This run uses the ASAP7 PDK with modified .lib files. The gates' delay, capacitance and power values were changed, so the results differ from those of the original ASAP7. The other PDK files (.lef, .gds, wire RC) are unchanged.

===== config.mk =====
export PLATFORM = asap7
export DESIGN_NAME = mem_access_sequencer_flat
export DESIGN_NICKNAME = d
export VERILOG_FILES = /design/src/rtl/mem_map_pkg.sv /design/src/rtl/mem_access_sequencer_if.sv /design/src/rtl/mem_rr_arbiter.sv /design/src/rtl/mem_access_sequencer.sv /design/src/flat_wrapper.sv
export SDC_FILE = /design/constraint.sdc
export NUM_CORES = 1
export LEC_CHECK = 0
export ABC_AREA = 1
export BUFFER_PORTS_ARGS = -buffer_cell BUFx4_ASAP7_75t_R
export CAP_MARGIN = 20
export CORE_ASPECT_RATIO = 0.7
export CORE_UTILIZATION = 52
export CORNER = WC
export DETAILED_ROUTE_END_ITERATION = 16
export PLACE_DENSITY_LB_ADDON = 0.15
export SLEW_MARGIN = 20
export SYNTH_ARGS = -nofsm -noshare
export SYNTH_HDL_FRONTEND = slang
export SYNTH_SLANG_ARGS = --single-unit
export WC_NLDM_LIB_FILES = /design/modified/asap7sc7p5t_AO_RVT_SS_nldm_211120.lib /design/modified/asap7sc7p5t_INVBUF_RVT_SS_nldm_220122.lib /design/modified/asap7sc7p5t_OA_RVT_SS_nldm_211120.lib /design/modified/asap7sc7p5t_SIMPLE_RVT_SS_nldm_211120.lib /design/modified/asap7sc7p5t_SEQ_RVT_SS_nldm_220123.lib

===== constraint.sdc =====
# times in ps, capacitances in fF
create_clock -name clk -period 521 [get_ports clk]
set_clock_uncertainty 5 [all_clocks]
set_input_delay 26.05 -clock clk [delete_from_list [all_inputs] [get_ports clk]]
set_output_delay 26.05 -clock clk [all_outputs]
set_load 1 [all_outputs]

===== src/rtl/mem_map_pkg.sv =====
// Address map, region/state types and the address decoder shared by the
// memory access sequencer and its testbench.
package mem_map_pkg;

  localparam logic [31:0] FLASH_BASE = 32'h0000_0000;
  localparam logic [31:0] FLASH_LAST = 32'h0FFF_FFFF;
  localparam logic [31:0] SRAM_BASE  = 32'h1000_0000;
  localparam logic [31:0] SRAM_LAST  = 32'h44E1_1FFF;

  typedef enum logic [1:0] {
    REG_FLASH,
    REG_SRAM,
    REG_NONE
  } region_e;

  typedef enum logic [1:0] {
    StIdle,
    StSetup,
    StAccess,
    StHold
  } state_e;

  // Offset-from-base compare: an address below the base wraps to a large
  // offset, so a single unsigned compare covers both bounds.
  function automatic region_e decode_region(input logic [31:0] addr);
    if ((addr - FLASH_BASE) <= (FLASH_LAST - FLASH_BASE)) return REG_FLASH;
    if ((addr - SRAM_BASE) <= (SRAM_LAST - SRAM_BASE)) return REG_SRAM;
    return REG_NONE;
  endfunction

endpackage


===== src/rtl/mem_access_sequencer_if.sv =====
// Request, response and memory-pin bundle for mem_access_sequencer.
// master: requester/board side; slave: the sequencer itself.
interface mem_access_sequencer_if #(
  parameter int unsigned N  = 32,
  parameter int unsigned DW = 16
);
  logic          req0_valid;
  logic          req0_ready;
  logic [N-1:0]  req0_addr;
  logic          req0_we;
  logic [DW-1:0] req0_wdata;

  logic          req1_valid;
  logic          req1_ready;
  logic [N-1:0]  req1_addr;
  logic          req1_we;
  logic [DW-1:0] req1_wdata;

  logic          rsp_valid;
  logic          rsp_id;
  logic          rsp_err;
  logic [DW-1:0] rsp_rdata;

  logic [N-1:0]  mem_addr;
  logic [DW-1:0] mem_wdata;
  logic          mem_wdata_oe;
  logic [DW-1:0] mem_rdata;
  logic          CE;
  logic          OE;
  logic          WE;
  logic          WP;

  modport master (
    output req0_valid, req0_addr, req0_we, req0_wdata,
    output req1_valid, req1_addr, req1_we, req1_wdata,
    output mem_rdata,
    input  req0_ready, req1_ready,
    input  rsp_valid, rsp_id, rsp_err, rsp_rdata,
    input  mem_addr, mem_wdata, mem_wdata_oe, CE, OE, WE, WP
  );

  modport slave (
    input  req0_valid, req0_addr, req0_we, req0_wdata,
    input  req1_valid, req1_addr, req1_we, req1_wdata,
    input  mem_rdata,
    output req0_ready, req1_ready,
    output rsp_valid, rsp_id, rsp_err, rsp_rdata,
    output mem_addr, mem_wdata, mem_wdata_oe, CE, OE, WE, WP
  );

endinterface


===== src/rtl/mem_rr_arbiter.sv =====
// Two-way round-robin arbiter. On a tie the requester not served last wins;
// last-served resets to 1 so requester 0 wins the first tie.
module mem_rr_arbiter (
  input  logic       clk,
  input  logic       nRESET,
  input  logic [1:0] i_req,
  input  logic       i_accept,
  output logic [1:0] o_gnt
);

  logic r_last;

  // Grant decode from pending requests and last-served requester.
  always_comb begin
    o_gnt = 2'b00;
    unique case (i_req)
      2'b01:   o_gnt = 2'b01;
      2'b10:   o_gnt = 2'b10;
      2'b11:   o_gnt = r_last ? 2'b01 : 2'b10;
      default: o_gnt = 2'b00;
    endcase
  end

  // Remember who was served when a grant is taken.
  always_ff @(posedge clk or negedge nRESET) begin
    if (!nRESET) begin
      r_last <= 1'b1;
    end else if (i_accept) begin
      r_last <= o_gnt[1];
    end
  end

endmodule


===== src/rtl/mem_access_sequencer.sv =====
// Flash/SRAM bus-cycle sequencer for two round-robin requesters.
// Optional feature macro: FLASH_WRITE_GUARD_EN (adds flash_wr_unlock; locked
// Flash writes are rejected with rsp_err and no bus cycle).
module mem_access_sequencer
  import mem_map_pkg::*;
#(
  parameter int unsigned N             = 32,
  parameter int unsigned DW            = 16,
  parameter int unsigned CNT_W         = 4,
  parameter int unsigned SETUP_CYC     = 1,
  parameter int unsigned FLASH_ACC_CYC = 4,
  parameter int unsigned SRAM_ACC_CYC  = 2,
  parameter int unsigned HOLD_CYC      = 1
) (
  input logic                   clk,
  input logic                   nRESET,
`ifdef FLASH_WRITE_GUARD_EN
  input logic                   flash_wr_unlock,
`endif
  mem_access_sequencer_if.slave bus
);

  localparam logic [CNT_W-1:0] SETUP_LD = CNT_W'(SETUP_CYC - 1);
  localparam logic [CNT_W-1:0] FLASH_LD = CNT_W'(FLASH_ACC_CYC - 1);
  localparam logic [CNT_W-1:0] SRAM_LD  = CNT_W'(SRAM_ACC_CYC - 1);
  localparam logic [CNT_W-1:0] HOLD_LD  = CNT_W'(HOLD_CYC - 1);

  state_e            r_state, w_state_d;
  logic [CNT_W-1:0]  r_cnt, w_cnt_d;
  logic              r_id, r_we;
  region_e           r_region;

  logic              r_ce, r_oe, r_we_n, r_wp, r_wdoe;
  logic              r_rsp_valid, r_rsp_err, r_rsp_id;
  logic [DW-1:0]     r_rsp_rdata;
  logic [N-1:0]      r_mem_addr;
  logic [DW-1:0]     r_mem_wdata;

  logic [1:0]        w_gnt;
  logic              w_idle, w_hs, w_sel, w_sel_we, w_reject, w_hold_done, w_acc_last;
  logic [N-1:0]      w_sel_addr;
  logic [DW-1:0]     w_sel_wdata;
  region_e           w_sel_region;
  logic              w_we_d, w_flash_d, w_busy_d;
  logic              w_ce_d, w_oe_d, w_we_n_d, w_wp_d, w_wdoe_d;
  logic              w_rsp_valid_d, w_rsp_err_d, w_rsp_id_d;

  mem_rr_arbiter u_arb (
    .clk      (clk),
    .nRESET   (nRESET),
    .i_req    ({bus.req1_valid, bus.req0_valid}),
    .i_accept (w_hs),
    .o_gnt    (w_gnt)
  );

  assign w_idle       = (r_state == StIdle);
  assign w_hs         = w_idle & (|w_gnt);
  assign w_sel        = w_gnt[1];
  assign w_sel_addr   = w_sel ? bus.req1_addr : bus.req0_addr;
  assign w_sel_we     = w_sel ? bus.req1_we : bus.req0_we;
  assign w_sel_wdata  = w_sel ? bus.req1_wdata : bus.req0_wdata;
  assign w_sel_region = decode_region(32'(w_sel_addr));
  assign w_hold_done  = (r_state == StHold) & (r_cnt == '0);
  assign w_acc_last   = (r_state == StAccess) & (r_cnt == '0);

`ifdef FLASH_WRITE_GUARD_EN
  assign w_reject = (w_sel_region == REG_NONE) |
                    ((w_sel_region == REG_FLASH) & w_sel_we & ~flash_wr_unlock);
`else
  assign w_reject = (w_sel_region == REG_NONE);
`endif

  assign bus.req0_ready = w_idle & w_gnt[0];
  assign bus.req1_ready = w_idle & w_gnt[1];

  // FSM state register.
  always_ff @(posedge clk or negedge nRESET) begin
    if (!nRESET) begin
      r_state <= StIdle;
      r_cnt   <= '0;
    end else begin
      r_state <= w_state_d;
      r_cnt   <= w_cnt_d;
    end
  end

  // Next-state logic; rejected requests stay in IDLE.
  always_comb begin
    w_state_d = r_state;
    unique case (r_state)
      StIdle:   if (w_hs && !w_reject) w_state_d = StSetup;
      StSetup:  if (r_cnt == '0) w_state_d = StAccess;
      StAccess: if (r_cnt == '0) w_state_d = StHold;
      StHold:   if (r_cnt == '0) w_state_d = StIdle;
      default:  w_state_d = StIdle;
    endcase
  end

  // Wait-state counter: load (count-1) on state entry, count down to 0.
  always_comb begin
    w_cnt_d = r_cnt;
    if (w_state_d != r_state) begin
      unique case (w_state_d)
        StSetup:  w_cnt_d = SETUP_LD;
        StAccess: w_cnt_d = (r_region == REG_FLASH) ? FLASH_LD : SRAM_LD;
        StHold:   w_cnt_d = HOLD_LD;
        default:  w_cnt_d = '0;
      endcase
    end else if (r_cnt != '0) begin
      w_cnt_d = r_cnt - CNT_W'(1);
    end
  end

  // Output next-values from the next state; attributes come straight from the
  // granted request on the handshake cycle since the latches are not loaded yet.
  always_comb begin
    w_we_d        = w_hs ? w_sel_we : r_we;
    w_flash_d     = w_hs ? (w_sel_region == REG_FLASH) : (r_region == REG_FLASH);
    w_busy_d      = (w_state_d != StIdle);
    w_ce_d        = ~w_busy_d;
    w_oe_d        = ~((w_state_d == StAccess) & ~w_we_d);
    w_we_n_d      = ~((w_state_d == StAccess) & w_we_d);
    w_wp_d        = w_busy_d & w_we_d & w_flash_d;
    w_wdoe_d      = w_busy_d & w_we_d;
    w_rsp_valid_d = w_hold_done | (w_hs & w_reject);
    w_rsp_err_d   = w_hs & w_reject;
    w_rsp_id_d    = r_rsp_id;
    if (w_hs && w_reject) begin
      w_rsp_id_d = w_sel;
    end else if (w_hold_done) begin
      w_rsp_id_d = r_id;
    end
  end

  // Request latches, registered outputs and read-data capture.
  always_ff @(posedge clk or negedge nRESET) begin
    if (!nRESET) begin
      r_id        <= 1'b0;
      r_we        <= 1'b0;
      r_region    <= REG_NONE;
      r_ce        <= 1'b1;
      r_oe        <= 1'b1;
      r_we_n      <= 1'b1;
      r_wp        <= 1'b0;
      r_wdoe      <= 1'b0;
      r_rsp_valid <= 1'b0;
      r_rsp_err   <= 1'b0;
      r_rsp_id    <= 1'b0;
      r_rsp_rdata <= '0;
      r_mem_addr  <= '0;
      r_mem_wdata <= '0;
    end else begin
      if (w_hs) begin
        r_id     <= w_sel;
        r_we     <= w_sel_we;
        r_region <= w_sel_region;
        if (!w_reject) begin
          r_mem_addr  <= w_sel_addr;
          r_mem_wdata <= w_sel_wdata;
        end
      end
      if (w_acc_last && !r_we) begin
        r_rsp_rdata <= bus.mem_rdata;
      end
      r_ce        <= w_ce_d;
      r_oe        <= w_oe_d;
      r_we_n      <= w_we_n_d;
      r_wp        <= w_wp_d;
      r_wdoe      <= w_wdoe_d;
      r_rsp_valid <= w_rsp_valid_d;
      r_rsp_err   <= w_rsp_err_d;
      r_rsp_id    <= w_rsp_id_d;
    end
  end

  assign bus.CE           = r_ce;
  assign bus.OE           = r_oe;
  assign bus.WE           = r_we_n;
  assign bus.WP           = r_wp;
  assign bus.mem_wdata_oe = r_wdoe;
  assign bus.mem_addr     = r_mem_addr;
  assign bus.mem_wdata    = r_mem_wdata;
  assign bus.rsp_valid    = r_rsp_valid;
  assign bus.rsp_err      = r_rsp_err;
  assign bus.rsp_id       = r_rsp_id;
  assign bus.rsp_rdata    = r_rsp_rdata;

endmodule

===== src/flat_wrapper.sv =====
// flat-port wrapper written by rule: the top's interface ports become plain ports
module mem_access_sequencer_flat import mem_map_pkg::*;
#(
  parameter int unsigned N             = 32,
  parameter int unsigned DW            = 16,
  parameter int unsigned CNT_W         = 4,
  parameter int unsigned SETUP_CYC     = 1,
  parameter int unsigned FLASH_ACC_CYC = 4,
  parameter int unsigned SRAM_ACC_CYC  = 2,
  parameter int unsigned HOLD_CYC      = 1
)
  (clk, nRESET, bus_req0_valid, bus_req0_addr, bus_req0_we, bus_req0_wdata, bus_req1_valid, bus_req1_addr, bus_req1_we, bus_req1_wdata, bus_mem_rdata, bus_req0_ready, bus_req1_ready, bus_rsp_valid, bus_rsp_id, bus_rsp_err, bus_rsp_rdata, bus_mem_addr, bus_mem_wdata, bus_mem_wdata_oe, bus_CE, bus_OE, bus_WE, bus_WP);
  mem_access_sequencer_if #(.N(N), .DW(DW)) bus_i ();
  input logic clk;
  input logic nRESET;
  input wire logic [$bits(bus_i.req0_valid)-1:0] bus_req0_valid;
  input wire logic [$bits(bus_i.req0_addr)-1:0] bus_req0_addr;
  input wire logic [$bits(bus_i.req0_we)-1:0] bus_req0_we;
  input wire logic [$bits(bus_i.req0_wdata)-1:0] bus_req0_wdata;
  input wire logic [$bits(bus_i.req1_valid)-1:0] bus_req1_valid;
  input wire logic [$bits(bus_i.req1_addr)-1:0] bus_req1_addr;
  input wire logic [$bits(bus_i.req1_we)-1:0] bus_req1_we;
  input wire logic [$bits(bus_i.req1_wdata)-1:0] bus_req1_wdata;
  input wire logic [$bits(bus_i.mem_rdata)-1:0] bus_mem_rdata;
  output wire logic [$bits(bus_i.req0_ready)-1:0] bus_req0_ready;
  output wire logic [$bits(bus_i.req1_ready)-1:0] bus_req1_ready;
  output wire logic [$bits(bus_i.rsp_valid)-1:0] bus_rsp_valid;
  output wire logic [$bits(bus_i.rsp_id)-1:0] bus_rsp_id;
  output wire logic [$bits(bus_i.rsp_err)-1:0] bus_rsp_err;
  output wire logic [$bits(bus_i.rsp_rdata)-1:0] bus_rsp_rdata;
  output wire logic [$bits(bus_i.mem_addr)-1:0] bus_mem_addr;
  output wire logic [$bits(bus_i.mem_wdata)-1:0] bus_mem_wdata;
  output wire logic [$bits(bus_i.mem_wdata_oe)-1:0] bus_mem_wdata_oe;
  output wire logic [$bits(bus_i.CE)-1:0] bus_CE;
  output wire logic [$bits(bus_i.OE)-1:0] bus_OE;
  output wire logic [$bits(bus_i.WE)-1:0] bus_WE;
  output wire logic [$bits(bus_i.WP)-1:0] bus_WP;
  assign bus_i.req0_valid = bus_req0_valid;
  assign bus_i.req0_addr = bus_req0_addr;
  assign bus_i.req0_we = bus_req0_we;
  assign bus_i.req0_wdata = bus_req0_wdata;
  assign bus_i.req1_valid = bus_req1_valid;
  assign bus_i.req1_addr = bus_req1_addr;
  assign bus_i.req1_we = bus_req1_we;
  assign bus_i.req1_wdata = bus_req1_wdata;
  assign bus_i.mem_rdata = bus_mem_rdata;
  assign bus_req0_ready = bus_i.req0_ready;
  assign bus_req1_ready = bus_i.req1_ready;
  assign bus_rsp_valid = bus_i.rsp_valid;
  assign bus_rsp_id = bus_i.rsp_id;
  assign bus_rsp_err = bus_i.rsp_err;
  assign bus_rsp_rdata = bus_i.rsp_rdata;
  assign bus_mem_addr = bus_i.mem_addr;
  assign bus_mem_wdata = bus_i.mem_wdata;
  assign bus_mem_wdata_oe = bus_i.mem_wdata_oe;
  assign bus_CE = bus_i.CE;
  assign bus_OE = bus_i.OE;
  assign bus_WE = bus_i.WE;
  assign bus_WP = bus_i.WP;
  mem_access_sequencer #(.N(N), .DW(DW), .CNT_W(CNT_W), .SETUP_CYC(SETUP_CYC), .FLASH_ACC_CYC(FLASH_ACC_CYC), .SRAM_ACC_CYC(SRAM_ACC_CYC), .HOLD_CYC(HOLD_CYC)) u_core (.clk(clk), .nRESET(nRESET), .bus(bus_i));
endmodule

===== asap7_excerpts/config.mk =====
# Excerpt of asap7/config.mk
# A value set with ?= is a default, which the design's own settings replace.
export DONT_USE_CELLS          = *x1p*_ASAP7* *xp*_ASAP7*
export DONT_USE_CELLS          += SDF* ICG*
export IO_PLACER_H             ?= M4
export IO_PLACER_V             ?= M5
export PLACE_DENSITY ?= 0.60
export MIN_ROUTING_LAYER       ?= M2
export MIN_CLK_ROUTING_LAYER   ?= M4
export MAX_ROUTING_LAYER       ?= M7

===== asap7_excerpts/tech.lef =====
# Excerpt of asap7/lef/asap7_tech_1x_201209.lef
LAYER M2
  TYPE ROUTING ;
  DIRECTION HORIZONTAL ;
  WIDTH 0.018 ;
  PITCH 0.045 0.036 ;
END M2
LAYER M3
  TYPE ROUTING ;
  DIRECTION VERTICAL ;
  PITCH 0.036 ;
  WIDTH 0.018 ;
END M3
LAYER M4
  TYPE ROUTING ;
  DIRECTION HORIZONTAL ;
  PITCH 0.048 ;
  WIDTH 0.024 ;
END M4
LAYER M5
  TYPE ROUTING ;
  DIRECTION VERTICAL ;
  PITCH 0.048 ;
  WIDTH 0.024 ;
END M5
LAYER M6
  TYPE ROUTING ;
  DIRECTION HORIZONTAL ;
  PITCH 0.064 ;
  WIDTH 0.032 ;
END M6
LAYER M7
  TYPE ROUTING ;
  DIRECTION VERTICAL ;
  PITCH 0.064 ;
  WIDTH 0.032 ;
  TYPE ROUTING ;
  DIRECTION VERTICAL ;
END M7
# Excerpt of asap7/lef/asap7sc7p5t_28_R_1x_220121a.lef
SITE asap7sc7p5t
  CLASS CORE ;
  SIZE 0.054 BY 0.270 ;
END asap7sc7p5t

===== asap7_excerpts/setRC.tcl =====
# Excerpt of asap7/setRC.tcl
# kohm/um and fF/um, for estimates until the routed wires are extracted.
set_layer_rc -layer M2 -resistance 4.62311E-02 -capacitance 1.84542E-01
set_layer_rc -layer M3 -resistance 3.63251E-02 -capacitance 1.53955E-01
set_layer_rc -layer M4 -resistance 2.03083E-02 -capacitance 1.89434E-01
set_layer_rc -layer M5 -resistance 1.93005E-02 -capacitance 1.71593E-01
set_layer_rc -layer M6 -resistance 1.18619E-02 -capacitance 1.76146E-01
set_layer_rc -layer M7 -resistance 1.25311E-02 -capacitance 1.47030E-01
set_wire_rc -signal -resistance 3.23151E-02 -capacitance 1.73323E-01
set_wire_rc -clock -resistance 5.13971E-02 -capacitance 1.44549E-01

===== asap7_excerpts/modified/cells.lib =====
/* modified .lib (not the original values) */
/* Excerpt of the modified library that the flow read. It holds, for a selection of cell families,
   the type with the most instances after synthesis (run 1). Some cells of the worst setup path
   after synthesis (run 1) are included. Some of that path's arcs have their delay table, with only
   the index points near the path's slews and loads. Of an arc's conditions, only those that set its
   delay on the path are kept. The other tables are samples, cut to their first index points. All
   files have the units and conditions of the first. Everything else is left out. */
/* /design/modified/asap7sc7p5t_AO_RVT_SS_nldm_211120.lib (modified) */
library (asap7sc7p5t_AO_RVT_SS_nldm_211120) {
  delay_model : table_lookup;
  capacitive_load_unit (1,ff);
  leakage_power_unit : "1pW";
  time_unit : "1ps";
  voltage_unit : "1V";
  nom_voltage : 0.63;
  lu_table_template (delay_template_7x7_x1) {
    variable_1 : input_net_transition;
    variable_2 : total_output_net_capacitance;
  }
  power_lut_template (power_template_7x7_x1) {
    variable_1 : input_transition_time;
    variable_2 : total_output_net_capacitance;
  }
  cell (AO21x1_ASAP7_75t_R) {
    area : 0.08748;
    leakage_power () {
      value : 813.741;
    }
    pin (Y) {
      direction : output;
      function : "(A1 * A2) + (B)";
      internal_power () {
        related_pin : "B";
        when : "(!A1 * !A2)";
        rise_power (power_template_7x7_x1) {
          index_1 ("5, 10, 20");
          index_2 ("0.72, 1.44");
          values ( \
            "0.0462377, 0.0477546", \
            "0.0448984, 0.0464739", \
            "0.0424358, 0.0438299" \
          );
        }
      }
    }
    pin (A1) {
      direction : input;
      capacitance : 0.375589;
      rise_capacitance : 0.375589;
      fall_capacitance : 0.370154;
    }
    pin (A2) {
      direction : input;
      capacitance : 0.385624;
      rise_capacitance : 0.38545;
      fall_capacitance : 0.385624;
    }
    pin (B) {
      direction : input;
      capacitance : 0.386273;
      rise_capacitance : 0.383499;
      fall_capacitance : 0.386273;
    }
  }
  cell (AOI22x1_ASAP7_75t_R) {
    area : 0.1458;
    pin (Y) {
      direction : output;
      function : "(!A1 * !B1) + (!A1 * !B2) + (!A2 * !B1) + (!A2 * !B2)";
      timing () {
        related_pin : "B1";
        timing_sense : negative_unate;
        timing_type : combinational;
        when : "(!A1 * A2 * B2)";
        cell_rise (delay_template_7x7_x1) {
          index_1 ("10, 20");
          index_2 ("0.72, 1.44");
          values ( \
            "17.3808, 21.4945", \
            "19.7055, 23.8427" \
          );
        }
      }
    }
    pin (A1) {
      direction : input;
      capacitance : 0.720989;
      rise_capacitance : 0.720989;
      fall_capacitance : 0.711434;
    }
    pin (A2) {
      direction : input;
      capacitance : 0.819126;
      rise_capacitance : 0.819126;
      fall_capacitance : 0.818797;
    }
    pin (B1) {
      direction : input;
      capacitance : 0.657823;
      rise_capacitance : 0.657823;
      fall_capacitance : 0.655722;
    }
    pin (B2) {
      direction : input;
      capacitance : 0.757996;
      rise_capacitance : 0.75098;
      fall_capacitance : 0.757996;
    }
  }
}
/* /design/modified/asap7sc7p5t_INVBUF_RVT_SS_nldm_220122.lib (modified) */
library (asap7sc7p5t_INVBUF_RVT_SS_nldm_211120) {
  lu_table_template (delay_template_7x7_x1) {
    variable_1 : input_net_transition;
    variable_2 : total_output_net_capacitance;
  }
  cell (BUFx2_ASAP7_75t_R) {
    area : 0.0729;
    leakage_power () {
      value : 1320.13;
    }
    pin (Y) {
      direction : output;
      function : "A";
    }
    pin (A) {
      direction : input;
      capacitance : 0.511565;
      rise_capacitance : 0.511565;
      fall_capacitance : 0.511439;
    }
  }
  cell (BUFx4f_ASAP7_75t_R) {
    area : 0.11664;
    pin (Y) {
      direction : output;
      function : "A";
      timing () {
        related_pin : "A";
        timing_sense : positive_unate;
        timing_type : combinational;
        cell_rise (delay_template_7x7_x1) {
          index_1 ("20, 40, 80");
          index_2 ("2.88, 5.76");
          values ( \
            "28.1839, 33.3213", \
            "34.7354, 39.872", \
            "44.0831, 49.3884" \
          );
        }
      }
    }
    pin (A) {
      direction : input;
      capacitance : 0.958098;
      rise_capacitance : 0.958098;
      fall_capacitance : 0.957295;
    }
  }
  cell (INVx1_ASAP7_75t_R) {
    area : 0.04374;
    leakage_power () {
      value : 480.867;
    }
    pin (Y) {
      direction : output;
      function : "!A";
      timing () {
        related_pin : "A";
        timing_sense : negative_unate;
        timing_type : combinational;
        cell_fall (delay_template_7x7_x1) {
          index_1 ("20, 40");
          index_2 ("0.72, 1.44, 2.88");
          values ( \
            "9.85776, 12.7748, 17.9514", \
            "13.2925, 17.4148, 23.6239" \
          );
        }
      }
    }
    pin (A) {
      direction : input;
      capacitance : 0.463013;
      rise_capacitance : 0.463013;
      fall_capacitance : 0.46249;
    }
  }
}
/* /design/modified/asap7sc7p5t_OA_RVT_SS_nldm_211120.lib (modified) */
library (asap7sc7p5t_OA_RVT_SS_nldm_211120) {
  lu_table_template (delay_template_7x7_x1) {
    variable_1 : input_net_transition;
    variable_2 : total_output_net_capacitance;
  }
  cell (OAI21x1_ASAP7_75t_R) {
    area : 0.11664;
    leakage_power () {
      value : 1527.37;
    }
    pin (Y) {
      direction : output;
      function : "(!A1 * !A2) + (!B)";
      timing () {
        related_pin : "A1";
        timing_sense : negative_unate;
        timing_type : combinational;
        cell_fall (delay_template_7x7_x1) {
          index_1 ("20, 40");
          index_2 ("2.88, 5.76");
          values ( \
            "21.6781, 32.9539", \
            "26.1769, 37.6976" \
          );
        }
      }
    }
    pin (A1) {
      direction : input;
      capacitance : 0.709486;
      rise_capacitance : 0.709486;
      fall_capacitance : 0.702751;
    }
    pin (A2) {
      direction : input;
      capacitance : 0.603313;
      rise_capacitance : 0.603313;
      fall_capacitance : 0.602024;
    }
    pin (B) {
      direction : input;
      capacitance : 0.805616;
      rise_capacitance : 0.804982;
      fall_capacitance : 0.805616;
    }
  }
}
/* /design/modified/asap7sc7p5t_SIMPLE_RVT_SS_nldm_211120.lib (modified) */
library (asap7sc7p5t_SIMPLE_RVT_SS_nldm_211120) {
  lu_table_template (delay_template_7x7_x1) {
    variable_1 : input_net_transition;
    variable_2 : total_output_net_capacitance;
  }
  power_lut_template (power_template_7x7_x1) {
    variable_1 : input_transition_time;
    variable_2 : total_output_net_capacitance;
  }
  cell (AND2x4_ASAP7_75t_R) {
    area : 0.1458;
    pin (Y) {
      direction : output;
      function : "(A * B)";
      timing () {
        related_pin : "B";
        timing_sense : positive_unate;
        timing_type : combinational;
        cell_fall (delay_template_7x7_x1) {
          index_1 ("20, 40");
          index_2 ("2.88, 5.76");
          values ( \
            "26.5839, 30.3739", \
            "32.3861, 36.0755" \
          );
        }
      }
    }
    pin (A) {
      direction : input;
      capacitance : 0.733666;
      rise_capacitance : 0.733666;
      fall_capacitance : 0.718615;
    }
    pin (B) {
      direction : input;
      capacitance : 0.704452;
      rise_capacitance : 0.704037;
      fall_capacitance : 0.704452;
    }
  }
  cell (AND3x1_ASAP7_75t_R) {
    area : 0.08748;
    leakage_power () {
      value : 1311.79;
    }
    pin (Y) {
      direction : output;
      function : "(A * B * C)";
      internal_power () {
        related_pin : "C";
        rise_power (power_template_7x7_x1) {
          index_1 ("5, 10, 20");
          index_2 ("0.72, 1.44, 2.88");
          values ( \
            "0.0670399, 0.0695312, 0.0720927", \
            "0.06544, 0.0678759, 0.0704349", \
            "0.0632114, 0.0654931, 0.0679971" \
          );
        }
      }
    }
    pin (A) {
      direction : input;
      capacitance : 0.422474;
      rise_capacitance : 0.421225;
      fall_capacitance : 0.422474;
    }
    pin (B) {
      direction : input;
      capacitance : 0.393572;
      rise_capacitance : 0.393572;
      fall_capacitance : 0.386528;
    }
    pin (C) {
      direction : input;
      capacitance : 0.392964;
      rise_capacitance : 0.392964;
      fall_capacitance : 0.384558;
    }
  }
  cell (NAND2x1_ASAP7_75t_R) {
    area : 0.08748;
    leakage_power () {
      value : 703.731;
    }
    pin (Y) {
      direction : output;
      function : "(!A) + (!B)";
      timing () {
        related_pin : "B";
        timing_sense : negative_unate;
        timing_type : combinational;
        cell_rise (delay_template_7x7_x1) {
          index_1 ("10, 20");
          index_2 ("0.72, 1.44");
          values ( \
            "16.7533, 22.696", \
            "21.0576, 26.7836" \
          );
        }
      }
    }
    pin (A) {
      direction : input;
      capacitance : 0.850907;
      rise_capacitance : 0.850907;
      fall_capacitance : 0.821026;
    }
    pin (B) {
      direction : input;
      capacitance : 0.850488;
      rise_capacitance : 0.850404;
      fall_capacitance : 0.850488;
    }
  }
  cell (NOR2x1_ASAP7_75t_R) {
    area : 0.08748;
    leakage_power () {
      value : 906.195;
    }
    pin (Y) {
      direction : output;
      function : "(!A * !B)";
      timing () {
        related_pin : "B";
        timing_sense : negative_unate;
        timing_type : combinational;
        cell_fall (delay_template_7x7_x1) {
          index_1 ("10, 20, 40");
          index_2 ("0.72, 1.44");
          values ( \
            "13.2838, 17.4648", \
            "17.3144, 21.5947", \
            "23.0694, 28.8979" \
          );
        }
      }
    }
    pin (A) {
      direction : input;
      capacitance : 0.68635;
      rise_capacitance : 0.666557;
      fall_capacitance : 0.68635;
    }
    pin (B) {
      direction : input;
      capacitance : 0.697627;
      rise_capacitance : 0.697627;
      fall_capacitance : 0.69637;
    }
  }
  cell (OR3x1_ASAP7_75t_R) {
    area : 0.08748;
    leakage_power () {
      value : 745.079;
    }
    pin (Y) {
      direction : output;
      function : "(A) + (B) + (C)";
      timing () {
        related_pin : "A";
        timing_sense : positive_unate;
        timing_type : combinational;
        cell_rise (delay_template_7x7_x1) {
          index_1 ("5, 10, 20");
          index_2 ("0.72, 1.44, 2.88");
          values ( \
            "14.2456, 17.8545, 24.7699", \
            "15.537, 19.1637, 26.1117", \
            "18.1125, 21.72, 28.589" \
          );
        }
      }
    }
    pin (A) {
      direction : input;
      capacitance : 0.549179;
      rise_capacitance : 0.549179;
      fall_capacitance : 0.548439;
    }
    pin (B) {
      direction : input;
      capacitance : 0.510903;
      rise_capacitance : 0.504309;
      fall_capacitance : 0.510903;
    }
    pin (C) {
      direction : input;
      capacitance : 0.511424;
      rise_capacitance : 0.50249;
      fall_capacitance : 0.511424;
    }
  }
  cell (TIEHIx1_ASAP7_75t_R) {
    area : 0.04374;
    leakage_power () {
      value : 0.970527;
    }
    pin (H) {
      direction : output;
      function : "1";
    }
  }
}
/* /design/modified/asap7sc7p5t_SEQ_RVT_SS_nldm_220123.lib (modified) */
library (asap7sc7p5t_SEQ_RVT_SS_nldm_220123) {
  lu_table_template (delay_template_7x7) {
    variable_1 : input_net_transition;
    variable_2 : total_output_net_capacitance;
  }
  power_lut_template (passive_power_template_7x1) {
    variable_1 : input_transition_time;
  }
  cell (DFFASRHQNx1_ASAP7_75t_R) {
    area : 0.37908;
    leakage_power () {
      value : 1842.02;
    }
    pin (QN) {
      direction : output;
      function : "IQN";
      timing () {
        related_pin : "CLK";
        timing_sense : non_unate;
        timing_type : rising_edge;
        cell_fall (delay_template_7x7) {
          index_1 ("5, 10");
          index_2 ("0.72, 1.44");
          values ( \
            "84.3626, 94.1833", \
            "86.2863, 96.1292" \
          );
        }
      }
    }
    pin (CLK) {
      direction : input;
      capacitance : 0.377564;
      rise_capacitance : 0.377564;
      fall_capacitance : 0.377055;
      internal_power () {
        when : "(!D * !RESETN * !SETN * !QN)";
        rise_power (passive_power_template_7x1) {
          index_1 ("5, 10, 20");
          values ( \
            "0.159201, 0.158022, 0.156155" \
          );
        }
      }
    }
    pin (D) {
      direction : input;
      capacitance : 0.459196;
      rise_capacitance : 0.459196;
      fall_capacitance : 0.453873;
    }
    pin (RESETN) {
      direction : input;
      capacitance : 0.612502;
      rise_capacitance : 0.612502;
      fall_capacitance : 0.609927;
    }
    pin (SETN) {
      direction : input;
      capacitance : 0.892977;
      rise_capacitance : 0.892977;
      fall_capacitance : 0.892533;
    }
    ff (IQN,IQNN) {
      clear : "!SETN";
      clocked_on : "CLK";
      next_state : "!D";
      preset : "!RESETN";
    }
  }
}

(results with the modified .lib)
# ---- Word level (Yosys, flattened, before mapping)
# Index checks and enable logic that the tools add are counted.
dict set report totals {
  in_bits 118
  wordCells 86
  regBits 83
  output_inout_bits 74
}
dict set report classes {
  mux 25
  addsub 2
  n_eq_ne 9
  n_bitwise 16
  n_reduce_logical 15
  magnitude_cmp 2
}
# operator n
set op_table {}
lappend op_table {{32-bit by 28-bit <= comparator with 1-bit output (second input constant)} 1}
lappend op_table {{32-bit by 30-bit <= comparator with 1-bit output (second input constant)} 1}
lappend op_table {{32-bit two-way mux} 1}
lappend op_table {{32-bit by 29-bit subtractor with 32-bit output (second input constant)} 1}
lappend op_table {{2-bit two-way mux} 10}
lappend op_table {{16-bit two-way mux} 1}
lappend op_table {{2-bit equality test (second input constant)} 6}
lappend op_table {{4-bit two-way mux} 3}
lappend op_table {{1-bit bitwise AND} 10}
lappend op_table {{1-bit two-way mux} 8}
lappend op_table {{2-bit one-hot mux with 4 select lines} 1}
lappend op_table {{2-bit zero test} 3}
lappend op_table {{2-bit one-hot mux with 3 select lines} 1}
lappend op_table {{2-bit nonzero test} 3}
lappend op_table {{1-bit inverter} 5}
lappend op_table {{2-bit by 1-bit equality test with 1-bit output (second input constant)} 2}
lappend op_table {{4-bit zero test} 1}
lappend op_table {{4-bit nonzero test} 1}
lappend op_table {{4-bit by 1-bit subtractor with 4-bit output (second input constant)} 1}
lappend op_table {{1-bit logical AND} 3}
lappend op_table {{1-bit zero test} 2}
lappend op_table {{2-bit inequality test} 1}
lappend op_table {{2-bit AND reduction} 1}
lappend op_table {{2-bit OR reduction} 1}
lappend op_table {{1-bit bitwise OR} 1}

# ---- Depth between registers and ports, before layout
# Gate-level depths: netlist (run 1).
dict set report depth {
  word_depth 17
  ltp_mapped 16
  mapped_depth_nobuf 12
}

# ---- Hierarchy
# Synthesis (run 1) repeated with hierarchy kept, for this count alone.
dict set report hier_totals {
  cells_unflattened 587
  area_unflattened_um2 72.317
}
# module instances seq_area_each_um2 area_each_um2 cells_each
set modules_own_cells {}
lappend modules_own_cells {mem_access_sequencer 1 31.085 71.311 578}
lappend modules_own_cells {mem_rr_arbiter 1 0.379 1.006 9}

# ---- Worst setup path after synthesis (run 1)
# No wires, ideal clock.
dict set report synth_timing {
  path_kind {register to register}
  start {reg u_core.u_arb.r_last}
  end {reg u_core.r_mem_addr[0], in the netlist u_core.bus.mem_addr[0]}
  slack_ps 25.3
  setup_ps 34.4
  path_buffers 4
  stages_incl_launch_ff 16
  arrival_time_ps 456.3
  required_time_ps 481.6
  period_less_slack_ps 495.7
  path_cell_list {DFFASRHQNx1 OAI21x1 BUFx4f NOR2x1 AOI21x1 INVx1 NAND2x1 INVx1 AOI22x1 OAI21x1 AND2x4 INVx2 BUFx6f BUFx6f AO21x1 BUFx3}
}
dict set report synth_via {
  elab_chain_cells 12
  word_cells_on_any_way 17
  cone_classes {add/sub: 1; order compare: 2; eq/ne: 1; mux: 9; bitwise: 2; reduce/logical: 2}
}
# item line_no
set synth_lines {}
lappend synth_lines {{start, declared} mem_rr_arbiter.sv:11} ;# logic r_last;
lappend synth_lines {{start signal, assigned} mem_rr_arbiter.sv:29} ;# r_last <= o_gnt[1];
lappend synth_lines {{2-bit two-way mux (*)} mem_rr_arbiter.sv:19} ;# 2'b11: o_gnt = r_last ? 2'b01 : 2'b10;
lappend synth_lines {{2-bit one-hot mux with 3 select lines (*)} mem_rr_arbiter.sv:16} ;# unique case (i_req)
lappend synth_lines {{32-bit two-way mux} mem_access_sequencer.sv:59} ;# assign w_sel_addr = w_sel ? bus.req1_addr : bus.req0_addr;
lappend synth_lines {{32-bit by 29-bit subtractor with 32-bit output} mem_map_pkg.sv:27} ;# if ((addr - SRAM_BASE) <= (SRAM_LAST - SRAM_BASE)) return REG_SRAM;
lappend synth_lines {{32-bit by 30-bit <= comparator with 1-bit output} mem_map_pkg.sv:27}
lappend synth_lines {{1-bit two-way mux (2 in a row)} mem_map_pkg.sv:27}
lappend synth_lines {{2-bit two-way mux} mem_map_pkg.sv:28} ;# return REG_NONE;
lappend synth_lines {{2-bit two-way mux} mem_map_pkg.sv:27}
lappend synth_lines {{2-bit equality test} mem_access_sequencer.sv:70} ;# assign w_reject = (w_sel_region == REG_NONE);
lappend synth_lines {{1-bit inverter (no source line)} -}
lappend synth_lines {{2-bit AND reduction (no source line)} -}
lappend synth_lines {{end signal, assigned} mem_access_sequencer.sv:158} ;# r_mem_addr <= w_sel_addr;
lappend synth_lines {{end, declared} mem_access_sequencer.sv:36} ;# logic [N-1:0] r_mem_addr;
# Mark *: on every way between the ends. The rest lies on a longest branch, timed or not. The select of a mux whose other input is x is not followed.
# A chain may end at the register's enable or synchronous reset.

# ---- Final worst setup path (run 1)
dict set report layout_timing {
  start {reg u_core.u_arb.r_last}
  end {reg u_core.r_mem_wdata[6], in the netlist u_core.bus.mem_wdata[6]}
}
dict set report layout_via {
  elab_chain_cells 12
  word_cells_on_any_way 18
  cone_classes {add/sub: 1; order compare: 2; eq/ne: 1; mux: 10; bitwise: 2; reduce/logical: 2}
}
# item line_no
set layout_lines {}
lappend layout_lines {{2-bit two-way mux (*)} mem_rr_arbiter.sv:19}
lappend layout_lines {{2-bit one-hot mux with 3 select lines (*)} mem_rr_arbiter.sv:16}
lappend layout_lines {{32-bit two-way mux} mem_access_sequencer.sv:59}
lappend layout_lines {{32-bit by 29-bit subtractor with 32-bit output} mem_map_pkg.sv:27}
lappend layout_lines {{32-bit by 30-bit <= comparator with 1-bit output} mem_map_pkg.sv:27}
lappend layout_lines {{1-bit two-way mux (2 in a row)} mem_map_pkg.sv:27}
lappend layout_lines {{2-bit two-way mux} mem_map_pkg.sv:28}
lappend layout_lines {{2-bit two-way mux} mem_map_pkg.sv:27}
lappend layout_lines {{2-bit equality test} mem_access_sequencer.sv:70}
lappend layout_lines {{1-bit inverter (no source line)} -}
lappend layout_lines {{2-bit AND reduction (no source line)} -}
lappend layout_lines {{end signal, assigned} mem_access_sequencer.sv:159} ;# r_mem_wdata <= w_sel_wdata;
lappend layout_lines {{end, declared} mem_access_sequencer.sv:37} ;# logic [DW-1:0] r_mem_wdata;
# Marks and branches as above.

# ---- Cells and area after synthesis (run 1), for the excerpt's cell types
# lib_cell n area_um2
set synth_cells_by_type {}
lappend synth_cells_by_type {AO21x1 106 9.273}
lappend synth_cells_by_type {INVx1 105 4.593}
lappend synth_cells_by_type {DFFASRHQNx1 83 31.464}
lappend synth_cells_by_type {AND3x1 64 5.599}
lappend synth_cells_by_type {BUFx2 59 4.301}
lappend synth_cells_by_type {NOR2x1 39 3.412}
lappend synth_cells_by_type {OAI21x1 9 1.050}
lappend synth_cells_by_type {NAND2x1 6 0.525}
lappend synth_cells_by_type {OR3x1 6 0.525}
lappend synth_cells_by_type {BUFx4f 2 0.233}
lappend synth_cells_by_type {AND2x4 1 0.146}
lappend synth_cells_by_type {AOI22x1 1 0.146}
lappend synth_cells_by_type {TIEHIx1 1 0.044}
lappend synth_cells_by_type {{types not in the excerpt (10)} 117 11.649}
lappend synth_cells_by_type {{all cells} 599 72.958}

# ---- Cell delays on the worst setup path before layout (run 1)
# No wires, ideal clock.
dict set report synth_launch {
  path_kind {register to register}
  launch_clk_at_ps 0.0
}
# lib_cell arc edges input_slew_ps fanout output_load_fF cell_delay_ps
set synth_arcs {}
lappend synth_arcs {DFFASRHQNx1 CLK->QN rise->fall 0.0 2 1.17 88.5}
lappend synth_arcs {OAI21x1 A1->Y fall->rise 43.2 7 4.48 45.3}
lappend synth_arcs {BUFx4f A->Y rise->rise 69.0 10 5.37 46.1}
lappend synth_arcs {NOR2x1 B->Y rise->fall 26.2 1 0.78 19.5}
lappend synth_arcs {AOI21x1 B->Y fall->rise 17.7 3 1.78 22.9}
lappend synth_arcs {INVx1 A->Y rise->fall 33.5 1 0.85 12.9}
lappend synth_arcs {NAND2x1 B->Y fall->rise 12.9 1 0.46 15.9}
lappend synth_arcs {INVx1 A->Y rise->fall 26.7 3 1.88 16.0}
lappend synth_arcs {AOI22x1 B1->Y fall->rise 18.2 2 1.21 22.1}
lappend synth_arcs {OAI21x1 A1->Y rise->fall 32.2 6 3.34 26.3}
lappend synth_arcs {AND2x4 B->Y fall->fall 36.2 5 3.56 32.2}
lappend synth_arcs {INVx2 A->Y fall->rise 13.8 2 1.64 9.6}
lappend synth_arcs {BUFx6f A->Y rise->rise 11.5 10 6.06 26.6}
lappend synth_arcs {BUFx6f A->Y rise->rise 20.1 10 3.85 26.9}
lappend synth_arcs {AO21x1 A2->Y rise->rise 15.3 1 0.59 23.8}
lappend synth_arcs {BUFx3 A->Y rise->rise 14.0 1 0.46 21.9}
dict set report synth_capture {
  arrival_time_ps 456.3
  required_time_ps 481.6
  slack_ps 25.3
}

(results with the modified .lib)
==> results of run 1 <==
[Yosys cell counts]
cell type / n
TIEHIx1: 1
AND3x1: 64
OAI21x1: 9
AOI22x1: 1
OR3x1: 6
INVx1: 105
AO21x1: 106
NOR3x1: 1
AND2x2: 51
OAI22x1: 8
BUFx4f: 2
OA21x2: 6
OA211x2: 1
AOI21x1: 5
BUFx3: 34
DFFASRHQNx1: 83
NAND2x1: 6
AOI211x1: 5
INVx2: 2
BUFx6f: 4
NOR2x1: 39
AND2x4: 1
BUFx2: 59
[layout make-up]
type	instances	share of cell area (%)
tie cells	83	3.70
clock buffers	10	1.38
multi-input cells	310	29.3
inverters	107	4.82
flip-flops and latches	83	32.1
repair buffers	268	26.1
clock inverters	6	0.446
well taps	72	2.14
[worst max path at each step]
stage | endpoint | cells after the start
2_1_floorplan | u_core.bus.mem_addr[0]$_DFFE_PN0P_ | 15
3_3_place_gp | u_core.r_cnt[1]$_DFFE_PN0P_ | 11
3_5_place_dp | u_core.r_cnt[0]$_DFFE_PN0P_ | 11
4_1_cts | u_core.bus.mem_addr[23]$_DFFE_PN0P_ | 11
5_1_grt | u_core.bus.mem_addr[23]$_DFFE_PN0P_ | 11
6_report | u_core.bus.mem_wdata[6]$_DFFE_PN0P_ | 10
[through the flow]
step	instances	hold slack [ps]	utilization, %	setup WS (ps)
after floorplan	681	-23.9	-	25.3
after global placement	857	68.8	66.6	23.6
after detailed placement	857	71.1	66.6	14.6
after CTS	915	0.373	70.2	7.05
after global routing	939	0.285	71.6	0.0865
final	939	4.81	71.6	17.1
[critical path, delay by kind of cell (launching register included)]
family | cells | cell delay [ps]
AOI/OAI and AO/OA | 5 | 150
buffers and inverters | 2 | 97
DFF | 1 | 109
and+or+nand+nor | 3 | 90
[state kept, by name, indices dropped and copies added, names as in the netlist]
signal	cells
u_core.bus.mem_addr	32
u_core.bus.mem_wdata	16
u_core.bus.rsp_rdata	16
u_core.r_cnt	4
u_core.r_region	2
u_core.r_state	2
u_core.bus.CE	1
u_core.bus.OE	1
u_core.bus.WE	1
u_core.bus.WP	1
u_core.bus.mem_wdata_oe	1
u_core.bus.rsp_err	1
u_core.bus.rsp_id	1
u_core.bus.rsp_valid	1
u_core.r_id	1
u_core.r_we	1
u_core.u_arb.r_last	1
[routing by layer]
metal	track usage (%)	share of wire (%)	vias up
M1	-	-	2265
M2	26.6	38	3140
M3	19.5	43	475
M4	4.84	14	104
M5	3.24	5.2	0
M6	0	0	0
M7	0	0	-
[cell families (layout without fill, tap and decap cells)]
group,after synthesis,after routing
buffers and inverters,206,391
and+or+nand+nor,168,168
AOI/OAI and AO/OA,141,142
DFF,83,83
other,1,83
[power by group through the flow]
stage / registers (W) / logic [W] / clock network [W]
CTS: 0.000204 / 0.000349 / 0.0000885
detailed placement: 0.000207 / 0.000342 / 0
global route: 0.000207 / 0.000374 / 0.0000932
global placement: 0.000206 / 0.000338 / 0
floorplan: 0.000201 / 0.000274 / 0
finish: 0.000204 / 0.000352 / 0.0000874
[timing repair]
action                                  CTS  global route
hold buffers                             42            20
setup buffers                             0             3
endpoints found under the setup margin    0            55
hold endpoints to repair                 85            20
==> key figures, run 1 <==
Clock network
  – CTS clock-pin slew for the worst setup and hold paths: approximately 35 ps
  – Clock Sinks: slightly above 80
  – Clock buffer depth: 2
  – TritonCTS clock tree: built
  – TritonCTS buffer count: 9
  – Max H-tree Level: 3
  – Root Driver: BUFx4
  – Worst skew pair latency: around 90 ps

Route
  – Antenna Nets Post-Route: 0
  – Routed vias/inst: 6.37
  – WL M3: roughly 750 um
  – Vias: 5984
  – DRC: 0
  – WL M4: 239 um
  – Post-DR wirelength/cell: around 1.9 um
  – Final wirelength: ~1.7 mm
  – Drt pass-1 iters: 3
  – WL M2: between 600 and 700 um
  – DR iter-0 viols: roughly 130

Power and ir drop
  – Sw Share: 36.6%
  – Switch Pwr: 0.000235 W
  – P per Cell Area: approximately 6600 nW/um^2
  – Internal power: between 0.0004 and 0.0005 W
  – Combinational Power Share: between 50 and 60%
  – Part of the power in the clock network: a little over an eighth
  – Maximum VDD drop: a little over 2000 uV
  – Sequential power share: 31.7%
  – LEAKAGE: around 700 nW
  – Total power: approximately 0.00064 W

Finish
  – Most common cell after layout, fill and taps aside: BUFx4
  – Layout Nets: 980
  – N_diodes: 0
  – Cell area after layout: ~98 um^2
  – Area delta synth->final: 34.4%
  – Footprint of the multi-input gates: between 20 and 30 um^2
  – Fillcell total: roughly 740
  – Total area of sequential cells: approximately 31 um^2
  – Share of cells above drive strength 1: between 30% and 40%
  – Most frequent cells in the layout: BUFx4, AO21x1, INVx1, DFFASRHQNx1, TIEHIx1

Logic synthesis
  – Syn Inst Count: about 600
  – Compound-Gate Fraction of Synth Area: 18.9%
  – Number of distinct library cells after synthesis: 23
  – Seq cells post-synth: 83
  – Register area share after synthesis: 43.1%
  – Post-synth top area cell: DFFASRHQNx1
  – Netlist Area Pre-Place: approximately 73 um^2
  – Post-synthesis adder-cell area fraction: 0%
  – XOR/XNOR share of the synthesized area: 0%
  – Yosys warning count: 1
  – Main area contributors after synthesis: DFFASRHQNx1, AO21x1, AND3x1, INVx1, AND2x2
  – Largest family of logic cells by synthesized area: simple AND/OR/NAND/NOR gates
  – Synth top area share: a little over two fifths
  – Mean Syn Cell Area: about 0.12 um^2
  – Simple-Gate Fraction of Synth Area: between 20 and 25%

Setup path
  – Worst Setup SP: u_core.u_arb.r_last$_DFFE_PN1P_
  – Crit Reg-Reg Startpoint: u_core.u_arb.r_last$_DFFE_PN1P_
  – Worst setup EP type: register
  – Most used cell, CP: OAI21x1
  – Largest fanout on the critical path: between 40 and 50
  – Worst path cell trace: OAI21x1 -> BUFx3 -> NOR2x1 -> OAI22x1 -> OR3x1 -> AOI211x1 -> OAI21x1 -> BUFx10 -> AND3x1 -> AO21x1
  – Slowest-stage cell, CP: DFFASRHQNx1
  – Critical Path AT: between 500 and 600 ps
  – CP peak stage delay: 109 ps
  – Reg2Reg Depth: 10
  – Reg2Reg Capture Point: u_core.bus.mem_wdata[6]$_DFFE_PN0P_
  – Crit Path Category: reg2reg
  – Startpoint class of the critical path: register
  – Reg-to-reg setup timing slack: 17 ps
  – Req. time, crit path: around 580 ps

STA
  – Max frequency: 1980 MHz
  – Slew @ Worst Pin: ~180 ps
  – Slew Limit Fails: 0
  – Relative slew slack: between 40% and 50%
  – Final worst-path cycle share: 96.7%
  – Setup violations, final: 0
  – RSZ-0062 raised after global routing: no
  – Fin. Hold Viols: 0
  – Setup TNS: 0 ps
  – Fin crit period: just over 500 ps

Floorplan
  – # IOs: roughly 190
  – Die extent in x: between 15 and 20 um
  – Initial core utilization: 53.3%
  – Std cell rows: 36
  – Die Span Y: ~12 um
  – Core area: between 100 and 150 um^2
  – Die Area: ~190 um^2

Worst hold path
  – Hold path cells: 4
  – Hold_sp: bus_req1_addr[4]
  – Path type of the worst min-delay path: in2reg
  – Worst hold endpoint: u_core.bus.mem_addr[4]$_DFFE_PN0P_

Outcome
  – Status: complete, no violations

Global route
  – First-pass GRT wire length: around 2.7 mm
  – Vias in the first global route: 5519
  – Total GRT Usage: between 10% and 20%
  – Grt ovf: 0
  – Largest net degree at the start of global routing: 59

Placement
  – Hpwl dp: about 1.3 mm
  – GPL Wtd Cong: 0.555
  – # port buffers: roughly 190
  – Area after DPL: 91.2 um^2

Flow run
  – Max-Cap Viols: 0
No activity file was read; power rests on OpenSTA's default activity.
==> run 2: changes to the inputs <==
- BUFFER_PORTS_ARGS: -buffer_cell BUFx4_ASAP7_75t_R -> -buffer_cell BUFx2_ASAP7_75t_R
(results with the modified .lib)
==> run 2 against run 1 <==
Compared with the run above: wire length down 1.7%; power shrank 5.3%; highest routed layer unchanged; via count is 1.4% higher; global-route usage hardly changed; die area unchanged; utilization decreased by 2.8 points; critical path depth unchanged.
==> key figures, run 2 (same netlist as run 1, synthesis figures left out) <==
Outcome
  – Status: complete, no violations (unchanged)

Route
  – WL M3: 743 um (was 752 um)
  – DR iter-0 viols: 220 (was 128)
  – DRC: 0 (unchanged)
  – Routed vias/inst: 6.34 (was 6.37)
  – WL M2: 663 um (was 662 um)
  – Final wirelength: 1.72 mm (was 1.75 mm)
  – Drt pass-1 iters: 4 (was 3)
  – WL M4: 229 um (was 239 um)
  – Post-DR wirelength/cell: 1.79 um (was 1.86 um)
  – Antenna Nets Post-Route: 0 (unchanged)
  – Vias: 6068 (was 5984)

Finish
  – Layout Nets: 998 (was 980)
  – Fillcell total: 743 (was 738)
  – Area delta synth->final: 29.1% (was 34.4%)
  – Max reg flops: 32 (unchanged)
  – N_diodes: 0 (unchanged)
  – Most frequent cells in the layout: BUFx2, AO21x1, INVx1, DFFASRHQNx1, TIEHIx1 (was BUFx4, AO21x1, INVx1, DFFASRHQNx1, TIEHIx1)
  – Share of cells above drive strength 1: 41.1% (was 39.8%)
  – Most common cell after layout, fill and taps aside: BUFx2 (was BUFx4)

Clock network
  – Clock buffer depth: 2 (unchanged)
  – Worst skew pair latency: 91 ps (was 90 ps)
  – Root Driver: BUFx4 (unchanged)
  – Clock Sinks: 83 (unchanged)
  – TritonCTS buffer count: 9 (unchanged)
  – CTS clock-pin slew for the worst setup and hold paths: 36 ps (was 35 ps)
  – TritonCTS clock tree: built (unchanged)
  – Max H-tree Level: 3 (unchanged)

STA
  – Final worst-path cycle share: 96.2% (was 96.7%)
  – Hold Slack: 3.33 ps (was 4.81 ps)
  – Fin. Hold Viols: 0 (unchanged)
  – Relative slew slack: 44.0% (was 45.2%)
  – Fin crit period: 501 ps (was 504 ps)
  – Setup TNS: 0 ps (unchanged)
  – Slew @ Worst Pin: 179 ps (was 175 ps)
  – Slew Limit Fails: 0 (unchanged)
  – RSZ-0062 raised after global routing: no (unchanged)
  – Max frequency: 1990 MHz (was 1980 MHz)
  – Setup violations, final: 0 (unchanged)

Global route
  – Grt ovf: 0 (unchanged)
  – First-pass GRT wire length: 2.72 mm (was 2.71 mm)
  – Total GRT Usage: 11.0% (about the same)
  – Vias in the first global route: 5608 (was 5519)
  – Largest net degree at the start of global routing: 47 (was 59)

Floorplan
  – Initial core utilization: 53.3% (unchanged)
  – Core area: 137 um^2 (unchanged)
  – Std cell rows: 36 (unchanged)
  – Die Area: 192 um^2 (unchanged)
  – Die Span Y: 11.9 um (unchanged)
  – # IOs: 192 (unchanged)
  – Die extent in x: 16.2 um (unchanged)

Setup path
  – Startpoint class of the critical path: register (unchanged)
  – Worst setup EP type: register (unchanged)
  – Crit Path Category: reg2reg (unchanged)
  – Crit Reg-Reg Startpoint: u_core.u_arb.r_last$_DFFE_PN1P_ (unchanged)
  – Reg2Reg Depth: 10 (unchanged)
  – Reg2Reg Capture Point: u_core.bus.mem_wdata[1]$_DFFE_PN0P_ (was u_core.bus.mem_wdata[6]$_DFFE_PN0P_)
  – Largest fanout on the critical path: 43 (unchanged)
  – Slowest-stage cell, CP: DFFASRHQNx1 (unchanged)
  – CP peak stage delay: 106 ps (was 109 ps)
  – Critical Path AT: 557 ps (was 559 ps)
  – Reg-to-reg setup timing slack: 20 ps (was 17 ps)
  – Worst path cell trace: OAI21x1 -> BUFx3 -> NOR2x1 -> OAI22x1 -> OR3x1 -> AOI211x1 -> OAI21x1 -> BUFx5 -> AND3x1 -> AO21x1 (was OAI21x1 -> BUFx3 -> NOR2x1 -> OAI22x1 -> OR3x1 -> AOI211x1 -> OAI21x1 -> BUFx10 -> AND3x1 -> AO21x1)
  – Most used cell, CP: OAI21x1 (unchanged)
  – Req. time, crit path: 577 ps (was 576 ps)

Power and ir drop
  – Total power: 0.000610 W (was 0.000644 W)
  – LEAKAGE: 607 nW (was 704 nW)
  – P per Cell Area: 6480 nW/um^2 (was 6570 nW/um^2)
  – Maximum VDD drop: 1930 uV (was 2070 uV)

Placement
  – Hpwl dp: 1.27 mm (was 1.30 mm)
  – GPL Wtd Cong: 0.568 (was 0.555)
  – # port buffers: 191 (unchanged)

Worst hold path
  – Worst hold endpoint: u_core.bus.mem_addr[15]$_DFFE_PN0P_ (was u_core.bus.mem_addr[4]$_DFFE_PN0P_)
  – Hold path cells: 5 (was 4)
  – Path type of the worst min-delay path: in2reg (unchanged)
  – Hold_sp: bus_req0_addr[15] (was bus_req1_addr[4])

Flow run
  – Max-Cap Viols: 0 (unchanged)
-- run 2: critical path: cells and delay by family (launching register included) --
family                 cells  cell delay (ps)
DFF                        1              106
and+or+nand+nor            3               93
buffers and inverters      2              106
AOI/OAI and AO/OA          5              143
-- run 2: report_power, final --
group / switching, W / internal, W / total [W]
logic: 0.000165 / 0.000143 / 0.000309
registers: 0.0000230 / 0.000181 / 0.000204
clock network: 0.0000497 / 0.0000471 / 0.0000969
-- run 2: worst max path at each step --
stage,startpoint,to,cells past startpoint
final,u_core.u_arb.r_last$_DFFE_PN1P_,u_core.bus.mem_wdata[1]$_DFFE_PN0P_,10
after global routing,u_core.u_arb.r_last$_DFFE_PN1P_,u_core.bus.mem_wdata[1]$_DFFE_PN0P_,10
after CTS,u_core.u_arb.r_last$_DFFE_PN1P_,u_core.bus.mem_addr[23]$_DFFE_PN0P_,11
after detailed placement,u_core.u_arb.r_last$_DFFE_PN1P_,u_core.bus.mem_addr[23]$_DFFE_PN0P_,11
after global placement,u_core.u_arb.r_last$_DFFE_PN1P_,u_core.bus.mem_addr[23]$_DFFE_PN0P_,11
after floorplan,u_core.u_arb.r_last$_DFFE_PN1P_,u_core.bus.mem_addr[0]$_DFFE_PN0P_,15
-- run 2: routing by layer --
metal / up-vias / GRT usage, % / part of all wire [%]
M6: 0 / 0 / 0
M1: 2301 / - / -
M5: 0 / 3.06 / 4.7
M4: 102 / 3.68 / 13
M3: 482 / 20.0 / 43
M7: - / 0 / 0
M2: 3183 / 27.3 / 39
-- run 2: per-stage QoR --
| stage | setup slack (ps) | util [%] | area [um^2] | std cells |
|---|---|---|---|---|
| 4_1_cts | 1.83 | 68.4 | 93.7 | 953 |
| 2_1_floorplan | 25.3 | - | 76.5 | 681 |
| 3_3_place_gp | 18.9 | 62.7 | 85.9 | 861 |
| 6_report | 19.7 | 68.7 | 94.2 | 957 |
| 5_1_grt | 0.237 | 68.7 | 94.2 | 957 |
| 3_5_place_dp | 5.08 | 62.7 | 85.9 | 861 |
-- run 2: layout make-up --
| cell class | count | area, um^2 | share of cell area [%] |
|---|---|---|---|
| sequential | 83 | 31.5 | 33.4 |
| multi-input combinational | 310 | 28.8 | 30.6 |
| timing repair buffer | 286 | 21.3 | 22.6 |
| inverter | 107 | 4.72 | 5.02 |
| tie | 83 | 3.63 | 3.86 |
| tap | 72 | 2.10 | 2.23 |
| clock buffer | 11 | 1.53 | 1.63 |
| clock inverter | 5 | 0.685 | 0.728 |
-- run 2: what timing repair did --
item | in CTS | in global routing
hold endpoints to repair | 104 | 0
pin swaps | 1 | 1
endpoints found under the setup margin | 1 | 51
hold buffers | 76 | 0
setup buffers | 0 | 3
gates cloned | 0 | 1
==> run 3: changes to the inputs <==
--- a/config.mk
+++ b/config.mk
@@ -6,5 +6,5 @@
 export NUM_CORES = 1
 export LEC_CHECK = 0
-export ABC_AREA = 1
+export ABC_AREA = 0
 export BUFFER_PORTS_ARGS = -buffer_cell BUFx2_ASAP7_75t_R
 export CAP_MARGIN = 20
==> constraint.sdc (replaced) <==
# times in ps, capacitances in fF
create_clock -name clk -period 521 [get_ports clk]
set_clock_uncertainty 5 [all_clocks]
set_input_delay 104.2 -clock clk [delete_from_list [all_inputs] [get_ports clk]]
set_output_delay 104.2 -clock clk [all_outputs]
set_load 1 [all_outputs]
(results with the modified .lib)
==> run 3 against run 2 <==
Compared with the run above: clock-buffer cell count grew 1; critical path depth unchanged; synthesized cell count decreased by 3.2%; largest cell class unchanged; critical path type unchanged; first-iteration DRC count decreased by 35%; wire length fell by 5.7%.
==> key figures, run 3 <==
Power and ir drop
  – Sw Share: 35.1% (was 39.0%)
  – Sequential power share: 33.5% (was 33.4%)
  – Part of the power in the clock network: 17.3% (was 15.9%)
  – LEAKAGE: 599 nW (was 607 nW)
  – P per Cell Area: 7150 nW/um^2 (was 6480 nW/um^2)
  – Maximum VDD drop: 2140 uV (was 1930 uV)
  – Combinational Power Share: 49.2% (was 50.7%)
  – Switch Pwr: 0.000225 W (was 0.000238 W)
  – Internal power: 0.000414 W (was 0.000371 W)

STA
  – Setup violations, final: 0 (unchanged)
  – RSZ-0062 raised after global routing: yes (was no)
  – Slew Limit Fails: 0 (unchanged)
  – Slew @ Worst Pin: 218 ps (was 179 ps)
  – Relative slew slack: 31.9% (was 44.0%)
  – Hold Slack: 26.4 ps (was 3.33 ps)
  – Fin crit period: 513 ps (was 501 ps)
  – Fin. Hold Viols: 0 (unchanged)
  – Final worst-path cycle share: 98.5% (was 96.2%)
  – Max frequency: 1950 MHz (was 1990 MHz)

Floorplan
  – Initial core utilization: 52.9% (was 53.3%)
  – # IOs: 192 (unchanged)
  – Std cell rows: 36 (unchanged)
  – Die Area: 190 um^2 (was 192 um^2)
  – Core area: 136 um^2 (was 137 um^2)
  – Die Span Y: 11.8 um (was 11.9 um)
  – Die extent in x: 16.1 um (was 16.2 um)

Finish
  – Share of cells above drive strength 1: 45.9% (was 41.1%)
  – Layout Utilization: 65.8% (was 68.7%)
  – N_diodes: 0 (unchanged)
  – Most common cell after layout, fill and taps aside: BUFx2 (unchanged)
  – Area delta synth->final: 24.5% (was 29.1%)
  – Total area of sequential cells: 31.5 um^2 (unchanged)
  – Max reg flops: 32 (unchanged)
  – Most frequent cells in the layout: BUFx2, DFFASRHQNx1, TIEHIx1, INVx1, AO21x1 (was BUFx2, AO21x1, INVx1, DFFASRHQNx1, TIEHIx1)
  – Footprint of the multi-input gates: 29.5 um^2 (was 28.8 um^2)
  – Fillcell total: 744 (was 743)
  – Layout Nets: 911 (was 998)

Route
  – Routed vias/inst: 6.49 (was 6.34)
  – Drt pass-1 iters: 4 (unchanged)
  – DRC: 0 (unchanged)
  – Post-DR wirelength/cell: 1.86 um (was 1.79 um)
  – Vias: 5648 (was 6068)
  – DR iter-0 viols: 143 (was 220)
  – Antenna Nets Post-Route: 0 (unchanged)
  – Final wirelength: 1.62 mm (was 1.72 mm)

Setup path
  – Startpoint class of the critical path: register (unchanged)
  – Crit Path Category: reg2reg (unchanged)
  – Req. time, crit path: 577 ps (about the same)
  – Critical Path AT: 569 ps (was 557 ps)
  – Crit Reg-Reg Startpoint: u_core.u_arb.r_last$_DFFE_PN1P_ (unchanged)
  – Worst Setup SP: u_core.u_arb.r_last$_DFFE_PN1P_ (unchanged)
  – Largest fanout on the critical path: 10 (was 43)
  – Worst setup EP type: register (unchanged)

Placement
  – GPL Wtd Cong: 0.569 (was 0.568)
  – Hpwl dp: 1.24 mm (was 1.27 mm)
  – # port buffers: 191 (unchanged)

Clock network
  – Worst skew pair latency: 91 ps (about the same)
  – Max H-tree Level: 3 (unchanged)
  – Clock Sinks: 83 (unchanged)
  – TritonCTS clock tree: built (unchanged)
  – TritonCTS buffer count: 9 (unchanged)
  – Root Driver: BUFx4 (unchanged)
  – CTS clock-pin slew for the worst setup and hold paths: 38 ps (was 36 ps)
  – Clock buffer depth: 2 (unchanged)

Logic synthesis
  – Post-synth top area cell: DFFASRHQNx1 (unchanged)
  – Yosys warning count: 1 (unchanged)
  – Post-synthesis async set-or-reset flop share: 100% (unchanged)
  – Primary FF master, synth: DFFASRHQNx1 (unchanged)
  – Most common cell in the netlist: BUFx2 (was AO21x1)
  – Number of distinct library cells after synthesis: 25 (was 23)
  – Syn Inst Count: 580 (was 599)
  – Main area contributors after synthesis: DFFASRHQNx1, BUFx2, AO21x1, OA21x2, OR3x1 (was DFFASRHQNx1, AO21x1, AND3x1, INVx1, AND2x2)
  – Netlist Area Pre-Place: 71.9 um^2 (was 73.0 um^2)
  – Seq cells post-synth: 83 (unchanged)
  – Register area share after synthesis: 43.8% (was 43.1%)
  – Mean Syn Cell Area: 0.124 um^2 (was 0.122 um^2)
  – Synth top area share: 43.8% (was 43.1%)
  – Commonest cells in the netlist: BUFx2, DFFASRHQNx1, INVx1, AO21x1, OA21x2 (was AO21x1, INVx1, DFFASRHQNx1, AND3x1, BUFx2)

Outcome
  – Status: complete, no violations (unchanged)

Global route
  – Total GRT Usage: 10.3% (was 11.0%)
  – Grt ovf: 0 (unchanged)
  – First-pass GRT wire length: 2.56 mm (was 2.72 mm)
  – Vias in the first global route: 5477 (was 5608)
  – Largest net degree at the start of global routing: 51 (was 47)

Flow run
  – Max-Cap Viols: 0 (unchanged)

Worst hold path
  – Hold_sp: bus_mem_rdata[8] (was bus_req0_addr[15])
  – Path type of the worst min-delay path: in2reg (unchanged)
==> run 3: changes by cell type after synthesis, sizes merged, moves of 4 or more <==
cell   delta
OR2       +6
AND3     -55
OR3      +47
NOR2     -14
OA21     +53
OAI21     -4
INV      -28
OA211     +7
OAI22     -6
AO21     -32
==> run 3: cells by family after synthesis <==
kind of cell           count (synthesis)  share of synthesized area [%]
AO/OA/AOI/OAI                        153                           20.9
buffers and inverters                181                           15.2
flip-flops                            83                           43.8
other                                  1                         0.0608
AND/OR/NAND/NOR                      162                           20.1
==> run 3: critical path, cell delays in order (launching register included) <==
cell	delay, ps
DFFASRHQNx1	107
BUFx3	45
OA21x2	39
BUFx2	40
OR3x1	36
AOI211x1	22
AOI211x1	46
NOR2x2	40
BUFx6f	35
BUFx3	34
OA21x2	31
==> run 3: per-stage QoR <==
step	instances	setup slack (ps)	power (W)	area, um^2	TNS (ps)
after floorplan	662	24.8	0.000486	75.5	0
after global placement	843	10.6	0.000520	85.8	0
after detailed placement	843	-4.18	0.000525	85.8	-23.8
after CTS	860	-3.78	0.000638	88.6	-3.78
after global routing	870	-5.92	0.000670	89.5	-64.8
final	870	7.71	0.000640	89.5	0
==> run 3: path summary, 6_finish.rpt <==
path | endpoint | slack [ps] | cells after the start
setup / recovery | u_core.bus.mem_addr[2]$_DFFE_PN0P_ | 8 | 10
hold / removal | u_core.bus.rsp_rdata[8]$_DFFE_PN0P_ | 26 | 2
setup reg to reg | u_core.bus.mem_addr[2]$_DFFE_PN0P_ | 8 | 10
hold reg to reg | u_core.r_id$_DFFE_PN0P_ | 76 | 1
max in group asynchronous | u_core.bus.mem_addr[1]$_DFFE_PN0P_ | 326 | 2
min in group asynchronous | u_core.bus.rsp_rdata[6]$_DFFE_PN0P_ | 27 | 1
==> run 3: area by class of cell <==
cell class | instances | share of cell area [%]
clock buffers | 12 | 2.20
repair buffers | 222 | 18.7
well taps | 72 | 2.35
inverters | 79 | 3.88
flip-flops and latches | 83 | 35.2
clock inverters | 4 | 0.652
tie cells | 83 | 4.06
multi-input cells | 315 | 33.0
==> run 3: power groups by stage <==
stage                     registers, W  logic [W]  clock network, W
final                         0.000214   0.000315          0.000111
after global routing          0.000219   0.000335          0.000116
after CTS                     0.000215   0.000311          0.000112
after detailed placement      0.000218   0.000307                 0
after global placement        0.000217   0.000303                 0
after floorplan               0.000213   0.000272                 0
==> run 3: timing repair <==
item	CTS	global route
setup endpoints to repair	1	55
hold buffers	0	0
setup buffers	1	9
gates cloned	0	1
gates resized for setup	4	4
pin swaps	0	4
==> run 3: layer usage <==
| layer | routed length (um) | GRT usage [%] |
|---|---|---|
| M4 | 219 | 5.32 |
| M2 | 575 | 23.3 |
| M6 | 0 | 0 |
| M3 | 712 | 18.7 |
| M5 | 112 | 3.90 |
| M7 | 0 | 0 |
